$ cat src/rtl/wb_arbiter.sv
// wb_arbiter: round-robin writeback arbiter for four units feeding one staged writeback port
module wb_arbiter #(
  parameter int DATA_WIDTH = 32,
  parameter int REGBIT     = 6
) (
  input  logic                  clk,
  input  logic                  resetn,
  input  logic                  flush,
  input  logic                  alu_wb_valid,
  input  logic [REGBIT-1:0]     alu_wb_dst,
  input  logic [DATA_WIDTH-1:0] alu_wb_data,
  input  logic [3:0]            alu_wb_byte_wen,
  output logic                  alu_wb_ready,
  input  logic                  bru_wb_valid,
  input  logic [REGBIT-1:0]     bru_wb_dst,
  input  logic [DATA_WIDTH-1:0] bru_wb_data,
  input  logic [3:0]            bru_wb_byte_wen,
  output logic                  bru_wb_ready,
  input  logic                  lsu_wb_valid,
  input  logic [REGBIT-1:0]     lsu_wb_dst,
  input  logic [DATA_WIDTH-1:0] lsu_wb_data,
  input  logic [3:0]            lsu_wb_byte_wen,
  output logic                  lsu_wb_ready,
  input  logic                  mdu_wb_valid,
  input  logic [REGBIT-1:0]     mdu_wb_dst,
  input  logic [DATA_WIDTH-1:0] mdu_wb_data,
  input  logic [3:0]            mdu_wb_byte_wen,
  output logic                  mdu_wb_ready,
  output logic                  wb_valid,
  input  logic                  wb_ready,
  output logic [REGBIT-1:0]     wb_dst,
  output logic [DATA_WIDTH-1:0] wb_data,
  output logic [3:0]            wb_byte_wen,
  output logic [2:0]            wb_fu,
  output logic [31:0]           wb_count
);
  logic                  r_valid;
  logic [REGBIT-1:0]     r_dst;
  logic [DATA_WIDTH-1:0] r_data;
  logic [3:0]            r_wen;
  logic [2:0]            r_fu;
  logic [31:0]           r_count;
  logic [1:0]            r_last;
  logic [3:0]            w_req;
  logic                  w_en;
  logic                  w_any;
  logic [1:0]            w_idx;
  logic [3:0]            w_gnt;
  logic                  w_consume;
  logic [REGBIT-1:0]     w_dst;
  logic [DATA_WIDTH-1:0] w_data;
  logic [3:0]            w_wen;

  // Grants depend only on valids, the slot state, flush and reset, never on request payloads.
  assign w_req     = {mdu_wb_valid, lsu_wb_valid, bru_wb_valid, alu_wb_valid};
  assign w_en      = (!r_valid || wb_ready) && !flush && resetn;
  assign w_consume = r_valid && wb_ready;
  assign w_gnt     = w_any ? 4'b0001 << w_idx : 4'b0000;
  assign {mdu_wb_ready, lsu_wb_ready, bru_wb_ready, alu_wb_ready} = w_gnt;

  // Round-robin search starting just after the last grant; the last grantee is checked last.
  always_comb begin
    w_any = 1'b0;
    w_idx = r_last;
    for (int k = 1; k <= 4; k++) begin
      if (!w_any && w_req[r_last + 2'(k)]) begin
        w_any = 1'b1;
        w_idx = r_last + 2'(k);
      end
    end
    w_any = w_any && w_en;
  end

  // Payload mux for the granted unit.
  always_comb begin
    w_dst  = w_idx == 2'd0 ? alu_wb_dst  : w_idx == 2'd1 ? bru_wb_dst  : w_idx == 2'd2 ? lsu_wb_dst  : mdu_wb_dst;
    w_data = w_idx == 2'd0 ? alu_wb_data : w_idx == 2'd1 ? bru_wb_data : w_idx == 2'd2 ? lsu_wb_data : mdu_wb_data;
    w_wen  = w_idx == 2'd0 ? alu_wb_byte_wen : w_idx == 2'd1 ? bru_wb_byte_wen : w_idx == 2'd2 ? lsu_wb_byte_wen : mdu_wb_byte_wen;
  end

  // Stage register, consume counter and last-grant pointer; writes to GPR zero keep the slot but drop the enables.
  always_ff @(posedge clk or negedge resetn) begin
    if (!resetn) begin
      r_valid <= 1'b0;
      r_dst   <= '0;
      r_data  <= '0;
      r_wen   <= 4'b0000;
      r_fu    <= 3'd0;
      r_count <= 32'd0;
      r_last  <= 2'd3;
    end else if (flush) begin
      r_valid <= 1'b0;
      r_fu    <= 3'd0;
    end else begin
      if (w_consume) r_count <= r_count + 32'd1;
      if (w_any) begin
        r_valid <= 1'b1;
        r_dst   <= w_dst;
        r_data  <= w_data;
        r_wen   <= w_dst == '0 ? 4'b0000 : w_wen;
        r_fu    <= {1'b0, w_idx} + 3'd1;
        r_last  <= w_idx;
      end else if (w_consume) begin
        r_valid <= 1'b0;
        r_fu    <= 3'd0;
      end
    end
  end

  assign wb_valid    = r_valid;
  assign wb_dst      = r_dst;
  assign wb_data     = r_data;
  assign wb_byte_wen = r_wen;
  assign wb_fu       = r_fu;
  assign wb_count    = r_count;
endmodule

$ cat config.mk
export PLATFORM = asap7
export DESIGN_NAME = wb_arbiter
export DESIGN_NICKNAME = d
export VERILOG_FILES = /design/src/rtl/wb_arbiter.sv
export SDC_FILE = /design/constraint.sdc
export NUM_CORES = 1
export LEC_CHECK = 0
export ABC_CLOCK_PERIOD_IN_PS = 750
export BUFFER_PORTS_ARGS = -buffer_cell BUFx2_ASAP7_75t_R
export CAP_MARGIN = 20
export CORE_ASPECT_RATIO = 1.2
export CORE_MARGIN = 3
export CORE_UTILIZATION = 54
export CORNER = TC
export DETAILED_ROUTE_END_ITERATION = 12
export PLACE_DENSITY = 0.93
export SLEW_MARGIN = 20
export SYNTH_ARGS = -nofsm -noshare
export SYNTH_HDL_FRONTEND = slang
export SYNTH_SLANG_ARGS = --single-unit
$ cat constraint.sdc
# times in ps, capacitances in fF
create_clock -name clk -period 750 [get_ports clk]
set_input_delay 112.5 -clock clk [delete_from_list [all_inputs] [get_ports clk]]
set_output_delay 112.5 -clock clk [all_outputs]
set_load 2 [all_outputs]
==> qor.yml, run 1 <==
post_cts_resized: 0
synth-seq-cells: 80
synth_top_area_share_pct: 39.6
vias: 6782
numCtsBuffers: 9
total_power_mw: 0.541
cap_violations: 0
io_buffers: 257
ant_nets: 0
cts.sinks: 80
peakVddDrop_v: 0.00248
avgSynthCellArea_um2: 0.132
htreeDepth: 3
skew_ps: 5.08
grt_pass1_vias: 6398
synth_most_common_cell: "INVx1"
max_slew_margin_pct: 29.9
dr.pass1.iters: 4
cts-root-buf: "BUFx4"
cpMaxStageDelayCell: "NAND2x1"
clkLatencyLatePin_ps: 66
synth_cell_types: 25
critPathArrivalTime_ps: 390
cp_max_fo: 31
pin_count: 258
diodes: 0
gr-total-overflow: 0
path_class: "flip-flop to output pin"
wirelength_mm: 2.52
fp.dieH_um: 19.1
synth.area.top_cells: "DFFASRHQNx1 40%, AND2x2 8.9%, AO21x1 8.1%"
setup_viol: 0
drt_iter0_drc: 271
critPathLaunch: "r_last[1]"
post-route-period-util_pct: 67.0
pre_cts_slack_ps: 249
syn2layout_area_growth_pct: 33.3
regToRegStartpoint: "r_last[1]"
synth_warnings: 1
wl_per_cell_um: 2.54
r2r_slack_ps: 278
worstPathRequired_ps: 638
syn_area_um2: 76.6
yosys-top-cells-count: "93 x INVx1, 80 x DFFASRHQNx1, 78 x AND2x2"
cts-hold-fix-buffers: 0
cellPowerDensity_nw_per_um2: 5300
ys_seq_area_share_pct: 39.6
utilization_pct: 74.5
critical_path.max_stage_delay_ps: 96
crit_chain: "AND2x2 -> AO21x1 -> NAND2x1 -> AND3x1 -> BUFx2"
syn_inst: 579
placed_cells: 973
setup_ws_ps: 248
gp_congestion: 0.578
crit_buf_inv: 1
drive_above_1_share_pct: 48.9
avgViaCountPerCell: 6.84
instances_no_fill: 991
clkTransAtPathRegs_ps: 29
grt_use_total_pct: 9.09
endpoint_kind: "output pin"
post-route-min-period_ps: 502
fill_cells: 705
async_reset_ff_share_pct: 100
fp.dieW_um: 16.9
grt_pass1_wl_mm: 3.65
start_util_pct: 55.9
synth_top_area_cell: "DFFASRHQNx1"
drv_slew: 0
rsz0062_at_grt: "false"
leakagePower_nw: 71.5
dpl.hpwl_mm: 2.07
drc_errors: 0
start_kind: "flip-flop"
worstMarginPinSlew_ps: 224
hold_class: "input port to asynchronous set/reset pin"
cts_setup_buffers: 0
core_um2: 137
clockBufferDepth: 2
fmax_mhz: 1990
cts_tree: "done"
ys.flop_type: "DFFASRHQNx1"
cp_top_family: "simple AND/OR/NAND/NOR gates"
nNetsFinal: 1068
fp-row-count: 47
fin_setup_tns_ps: 0
grt_max_degree: 76
dieArea_um2: 321
status: "complete, no violations"
finalHoldViolations: 0
## stage by stage
stage / hold WS (ps) / cell area [µm²]
floorplan: 54.8 / 80.1
detailed placement: 56.9 / 99.1
global placement: 56.3 / 99.1
finish: 35.5 / 102
global route: 32.8 / 102
CTS: 34.4 / 102
## state kept, by name (all words and copies together), names as in the netlist
register     flops
wb_valid         1
wb_data         32
r_last           2
wb_fu            3
wb_count        32
wb_byte_wen      4
wb_dst           6
## layout by cell type (no fill, tap or decap), types with 2 or more instances in the layout
cell type and instances:
AND2x2 78, AND3x1 18, AO21x1 71, AO221x1 33, AOI211x1 13, AOI21x1 7, BUFx16f 2, BUFx2 257
BUFx3 7, BUFx4 9, CKINVDCx5p33 2, DFFASRHQNx1 80, INVx1 93, INVx6 2, NAND2x1 13, NOR2x1 6
OA211x2 41, OA21x2 8, OAI21x1 10, OR2x2 2, OR3x1 15, OR4x1 9, OR5x1 6, TIEHIx1 80
XNOR2x2 26
## layout make-up
type	count	area, µm²	share of cell area (%)
clock buffer	10	1.12	1.10
clock inverter	6	1.33	1.30
inverter	93	4.07	3.98
multi-input combinational	362	39.1	38.3
sequential	80	30.3	29.7
tap	94	2.74	2.68
tie	80	3.50	3.43
timing repair buffer	266	20.0	19.6
## final timing paths
check,to,depth (start not counted)
max in group asynchronous,r_last[0],4
max,mdu_wb_ready,5
min in group clk,wb_dst[3],1
min,wb_count[31],1
min reg2reg,wb_dst[3],1
max reg2reg,wb_data[16],8
## routing by layer
metal | part of all wire (%) | routed length, µm | GRT usage [%] | vias up
M1 | - | - | - | 2537
M2 | 25 | 631 | 15.5 | 3453
M7 | 0 | 0 | 0 | -
M6 | 0 | 0 | 0 | 4
M3 | 38 | 958 | 14.5 | 633
M5 | 12 | 308 | 6.49 | 4
M4 | 24 | 615 | 9.44 | 151
## logic make-up after synthesis
logic type | share of synthesized area [%]
other | 0.0571
AND/OR/NAND/NOR | 17.3
XOR/XNOR | 5.44
buffers and inverters | 9.40
AO/OA/AOI/OAI | 28.2
flip-flops | 39.6
## report_power, final
part | switching [mW] | internal, mW
Combinational | 0.144 | 0.136
Clock | 0.0519 | 0.0333
Sequential | 0.0200 | 0.156
(Power assumes the default switching activity.)
==> run 2: changes to the inputs <==
--- a/config.mk
+++ b/config.mk
@@ -5,15 +5,15 @@
 export SDC_FILE = /design/constraint.sdc
 export NUM_CORES = 1
 export LEC_CHECK = 0
-export ABC_CLOCK_PERIOD_IN_PS = 750
+export ABC_CLOCK_PERIOD_IN_PS = 500
 export BUFFER_PORTS_ARGS = -buffer_cell BUFx2_ASAP7_75t_R
 export CAP_MARGIN = 20
 export CORE_ASPECT_RATIO = 1.2
 export CORE_MARGIN = 3
-export CORE_UTILIZATION = 54
+export CORE_UTILIZATION = 50
 export CORNER = TC
 export DETAILED_ROUTE_END_ITERATION = 12
-export PLACE_DENSITY = 0.93
+export PLACE_DENSITY = 0.88
 export SLEW_MARGIN = 20
 export SYNTH_ARGS = -nofsm -noshare
 export SYNTH_HDL_FRONTEND = slang
==> constraint.sdc (replaced) <==
# times in ps, capacitances in fF
create_clock -name clk -period 500 [get_ports clk]
set_input_delay 75 -clock clk [delete_from_list [all_inputs] [get_ports clk]]
set_output_delay 75 -clock clk [all_outputs]
set_load 2 [all_outputs]
==> qor.yml, run 2 (synthesis gave the netlist of run 1 again) <==
status: "complete, no violations"
setup_viol: 0
dr.pass1.iters: 5
io_buffers: 257
cap_violations: 0
instances_no_fill: 998
p_clk_share_pct: 14.8
grt_use_total_pct: 8.74
ant_nets: 0
netSwitchingFraction_pct: 39.4
clockBufferDepth: 2
fp.dieW_um: 17.3
grt_max_degree: 81
p_sw_mw: 0.317
pin_count: 258
cts_tree: "done"
drc_errors: 0
layout_common_cells: "258 x BUFx2, 93 x INVx1, 80 x DFFASRHQNx1, 80 x TIEHIx1, 78 x AND2x2"
reg2reg_depth: 7
skew_ps: 4.80
fp-row-count: 49
rsz0062_at_grt: "false"
final_common_cell: "BUFx2"
grt_pass1_wl_mm: 3.68
post-route-min-period_ps: 454
max_slew_margin_pct: 47.7
fp.dieH_um: 19.6
diodes: 0
worstMarginPinSlew_ps: 167
cts_setup_buffers: 0
routed-wl-m3_um: 958
wl_per_cell_um: 2.54
wirelength_mm: 2.54
placed_cells: 982
syn2layout_area_growth_pct: 32.7
finalHoldViolations: 0
fin_setup_tns_ps: 0
worstPathRequired_ps: 425
gr-total-overflow: 0
post_cts_resized: 0
vias: 6790
critPathCapture: "mdu_wb_ready"
wl_m4_um: 634
htreeDepth: 3
drv_slew: 0
wirelength_m2_um: 699
fmax_mhz: 2200
dieArea_um2: 338
critPathLaunch: "r_last[0]"
fill_cells: 801
clkLatencyLatePin_ps: 65
cp_max_fo: 31
hold_class: "input port to asynchronous set/reset pin"
start_kind: "flip-flop"
r2r_slack_ps: 62
cts-hold-fix-buffers: 0
critPathArrivalTime_ps: 379
path_class: "flip-flop to output pin"
setup_ws_ps: 46.3
leakagePower_nw: 71.3
avgViaCountPerCell: 6.80
endpoint_kind: "output pin"
peakVddDrop_v: 0.00375
pre_cts_slack_ps: 66.2
drive_above_1_share_pct: 49.1
register_area_um2: 30.3
intPower_mw: 0.488
nNetsFinal: 1071
dpl.hpwl_mm: 2.13
pwr-share-seq_pct: 32.8
regToRegStartpoint: "wb_count[8]"
gp_congestion: 0.576
clkTransAtPathRegs_ps: 28
cellPowerDensity_nw_per_um2: 7910
cts.sinks: 80
core_um2: 149
p_comb_share_pct: 52.4
post-route-period-util_pct: 90.7
r2r-end: "wb_count[31]"
drt_iter0_drc: 270
total_power_mw: 0.805
cts-root-buf: "BUFx4"
multi_input_area_um2: 39.1
grt_pass1_vias: 6335
numCtsBuffers: 9
start_util_pct: 51.6
run 2: changes by cell type in the layout (fill, tap and decap cells not counted), moves of 2 or more:
| cell | previous run | this run |
|---|---|---|
| BUFx16f | 2 | 0 |
| BUFx6f | 0 | 4 |
| INVx3 | 0 | 2 |
| INVx6 | 2 | 0 |
run 2: worst min-delay path by stage:
stage,to,start
floorplan,r_last[0],resetn
global placement,wb_dst[1],wb_dst[1]
detailed placement,wb_dst[1],wb_dst[1]
CTS,wb_valid,wb_ready
global route,wb_valid,wb_ready
finish,wb_count[27],resetn
run 2: cell type report:
class / count / share of cell area, %
multi-input cells: 362 / 38.4
clock buffers: 11 / 1.18
tie cells: 80 / 3.44
repair buffers: 269 / 19.7
inverters: 93 / 4.00
well taps: 98 / 2.81
clock inverters: 5 / 0.659
flip-flops and latches: 80 / 29.8
run 2: layer usage:
metal	up-vias	GRT usage, %	share of wire (%)
M2	3506	15.4	28
M3	596	13.8	38
M1	2543	-	-
M5	6	5.11	9.7
M7	-	0	0
M4	135	9.76	25
M6	4	0	0
run 2: critical path, stage by stage, from the launching register on:
cell,delay [ps]
DFFASRHQNx1,82
AND2x2,33
OA21x2,47
NAND2x1,28
BUFx3,52
AND3x1,42
BUFx2,25
run 2: power groups by stage:
| stage | Clock [mW] | Sequential [mW] | Combinational (mW) |
|---|---|---|---|
| 6_report | 0.119 | 0.264 | 0.422 |
| 5_1_grt | 0.126 | 0.266 | 0.446 |
| 4_1_cts | 0.120 | 0.264 | 0.425 |
| 3_5_place_dp | 0 | 0.269 | 0.424 |
| 3_3_place_gp | 0 | 0.267 | 0.422 |
| 2_1_floorplan | 0 | 0.265 | 0.311 |
run 2: per-stage QoR:
step / util [%] / instance area, µm² / hold WS [ps]
detailed placement: 67.2 / 99.9 / 56.8
floorplan: - / 80.1 / 48.3
global placement: 67.2 / 99.9 / 56.6
finish: 68.5 / 102 / 37.2
global route: 68.5 / 102 / 38.2
CTS: 68.5 / 102 / 39.5
==> run 3: changes to the inputs <==
--- a/config.mk
+++ b/config.mk
@@ -13,7 +13,8 @@
 export CORE_UTILIZATION = 50
 export CORNER = TC
 export DETAILED_ROUTE_END_ITERATION = 12
-export PLACE_DENSITY = 0.88
+export PLACE_DENSITY_LB_ADDON = 0.2
+export SETUP_SLACK_MARGIN = 10.0
 export SLEW_MARGIN = 20
 export SYNTH_ARGS = -nofsm -noshare
 export SYNTH_HDL_FRONTEND = slang
==> qor.yml, run 3 (synthesis gave the netlist of run 1 again) <==
cts_tree: "done"
path_class: "flip-flop to output pin"
htreeDepth: 3
cap_violations: 0
post_cts_resized: 0
grt_use_total_pct: 8.82
cpMaxStageDelayCell: "AOI221x1"
fp.dieW_um: 17.3
fmax_mhz: 2210
drt_iter0_drc: 288
pin_count: 258
vias: 6869
crit_chain: "AND2x2 -> AO21x1 -> AOI221x1 -> AND3x1 -> BUFx2"
cp_top_family: "compound AO/OA/AOI/OAI gates"
peakVddDrop_v: 0.00377
setup_viol: 0
worstPathRequired_ps: 425
fp.dieH_um: 19.6
dr.pass1.iters: 5
numCtsBuffers: 9
diodes: 0
grt_pass1_vias: 6475
avgViaCountPerCell: 6.86
leakagePower_nw: 72.3
multi_input_area_um2: 39.1
ant_nets: 0
syn2layout_area_growth_pct: 33.7
instances_no_fill: 1001
nNetsFinal: 1074
status: "complete, no violations"
layout_common_cells: "257 x BUFx2, 93 x INVx1, 80 x DFFASRHQNx1, 80 x TIEHIx1, 78 x AND2x2"
max_slew_margin_pct: 39.6
cellPowerDensity_nw_per_um2: 7910
grt_pass1_wl_mm: 3.71
gp_congestion: 0.582
skew_ps: 4.17
drc_errors: 0
utilization_pct: 68.9
fp-row-count: 49
clockBufferDepth: 2
start_util_pct: 51.6
placed_cells: 983
grt_max_degree: 81
critPathArrivalTime_ps: 378
fin_setup_tns_ps: 0
io_buffers: 257
cts-root-buf: "BUFx4"
worstMarginPinSlew_ps: 193
wirelength_mm: 2.57
cts.sinks: 80
wl_per_cell_um: 2.57
drive_above_1_share_pct: 49.3
start_kind: "flip-flop"
register_area_um2: 30.3
post-route-min-period_ps: 453
core_um2: 149
post-route-period-util_pct: 90.6
gr-total-overflow: 0
cp_max_fo: 15
crit_buf_inv: 1
clkLatencyLatePin_ps: 65
hold_class: "input port to asynchronous set/reset pin"
cts-hold-fix-buffers: 0
critical_path.max_stage_delay_ps: 91
fill_cells: 809
finalHoldViolations: 0
cts_setup_buffers: 0
clkTransAtPathRegs_ps: 27
final_common_cell: "BUFx2"
drv_slew: 0
dpl.hpwl_mm: 2.15
endpoint_kind: "output pin"
dieArea_um2: 338
rsz0062_at_grt: "false"
==> run 3: cell count changes in the layout (fill, tap and decap cells not counted), sizes merged <==
cell  before  now
INV       97   98
BUF      280  282
==> run 3: cell type report <==
type,count,share of cell area (%)
clock buffer,10,1.07
tap,98,2.79
multi-input combinational,362,38.2
tie,80,3.42
inverter,93,3.97
sequential,80,29.6
timing repair buffer,272,20.2
clock inverter,6,0.811
==> run 3: power breakdown <==
| group | internal (mW) | switching, mW | total (mW) |
|---|---|---|---|
| clock network | 0.0468 | 0.0740 | 0.121 |
| registers | 0.234 | 0.0296 | 0.264 |
| logic | 0.209 | 0.217 | 0.426 |
| total | 0.489 | 0.321 | 0.810 |
==> run 3: worst register-to-register path: stages, from the launching register on <==
cell and delay, ps:
DFFASRHQNx1 76, OR4x1 47, OR5x1 68, OR5x1 68, OR5x1 64, OR5x1 61, NOR2x1 16, XNOR2x2 25
==> run 3: path summary, 6_finish.rpt <==
| path | from | to | slack (ps) | cells after the start |
|---|---|---|---|---|
| worst max-delay path | r_last[1] | lsu_wb_ready | 47 | 5 |
| worst min-delay path | resetn | wb_count[0] | 27 | 2 |
| worst max register to register | wb_count[8] | wb_count[31] | 59 | 7 |
| worst min register to register | wb_dst[1] | wb_dst[1] | 56 | 1 |
| max in group asynchronous | resetn | r_last[1] | 359 | 4 |
| min in group clk | wb_ready | wb_valid | 43 | 3 |
==> run 3: per-layer routing <==
layer | up-vias | global-route usage (%) | routed length, µm
M3 | 599 | 14.8 | 1020
M6 | 2 | 0 | 0
M1 | 2549 | - | -
M2 | 3563 | 14.2 | 670
M4 | 154 | 9.09 | 580
M5 | 2 | 6.37 | 299
M7 | - | 0 | 0
==> run 3: through the flow <==
step	worst slack [ps]	hold WS (ps)	power, mW	area [µm²]
floorplan	82.7	48.3	0.576	80.1
global placement	67.2	56.8	0.689	99.9
detailed placement	63.9	57.2	0.696	99.9
CTS	45.0	39.4	0.814	102
global route	30.9	25.2	0.843	102
finish	47.1	26.8	0.810	102
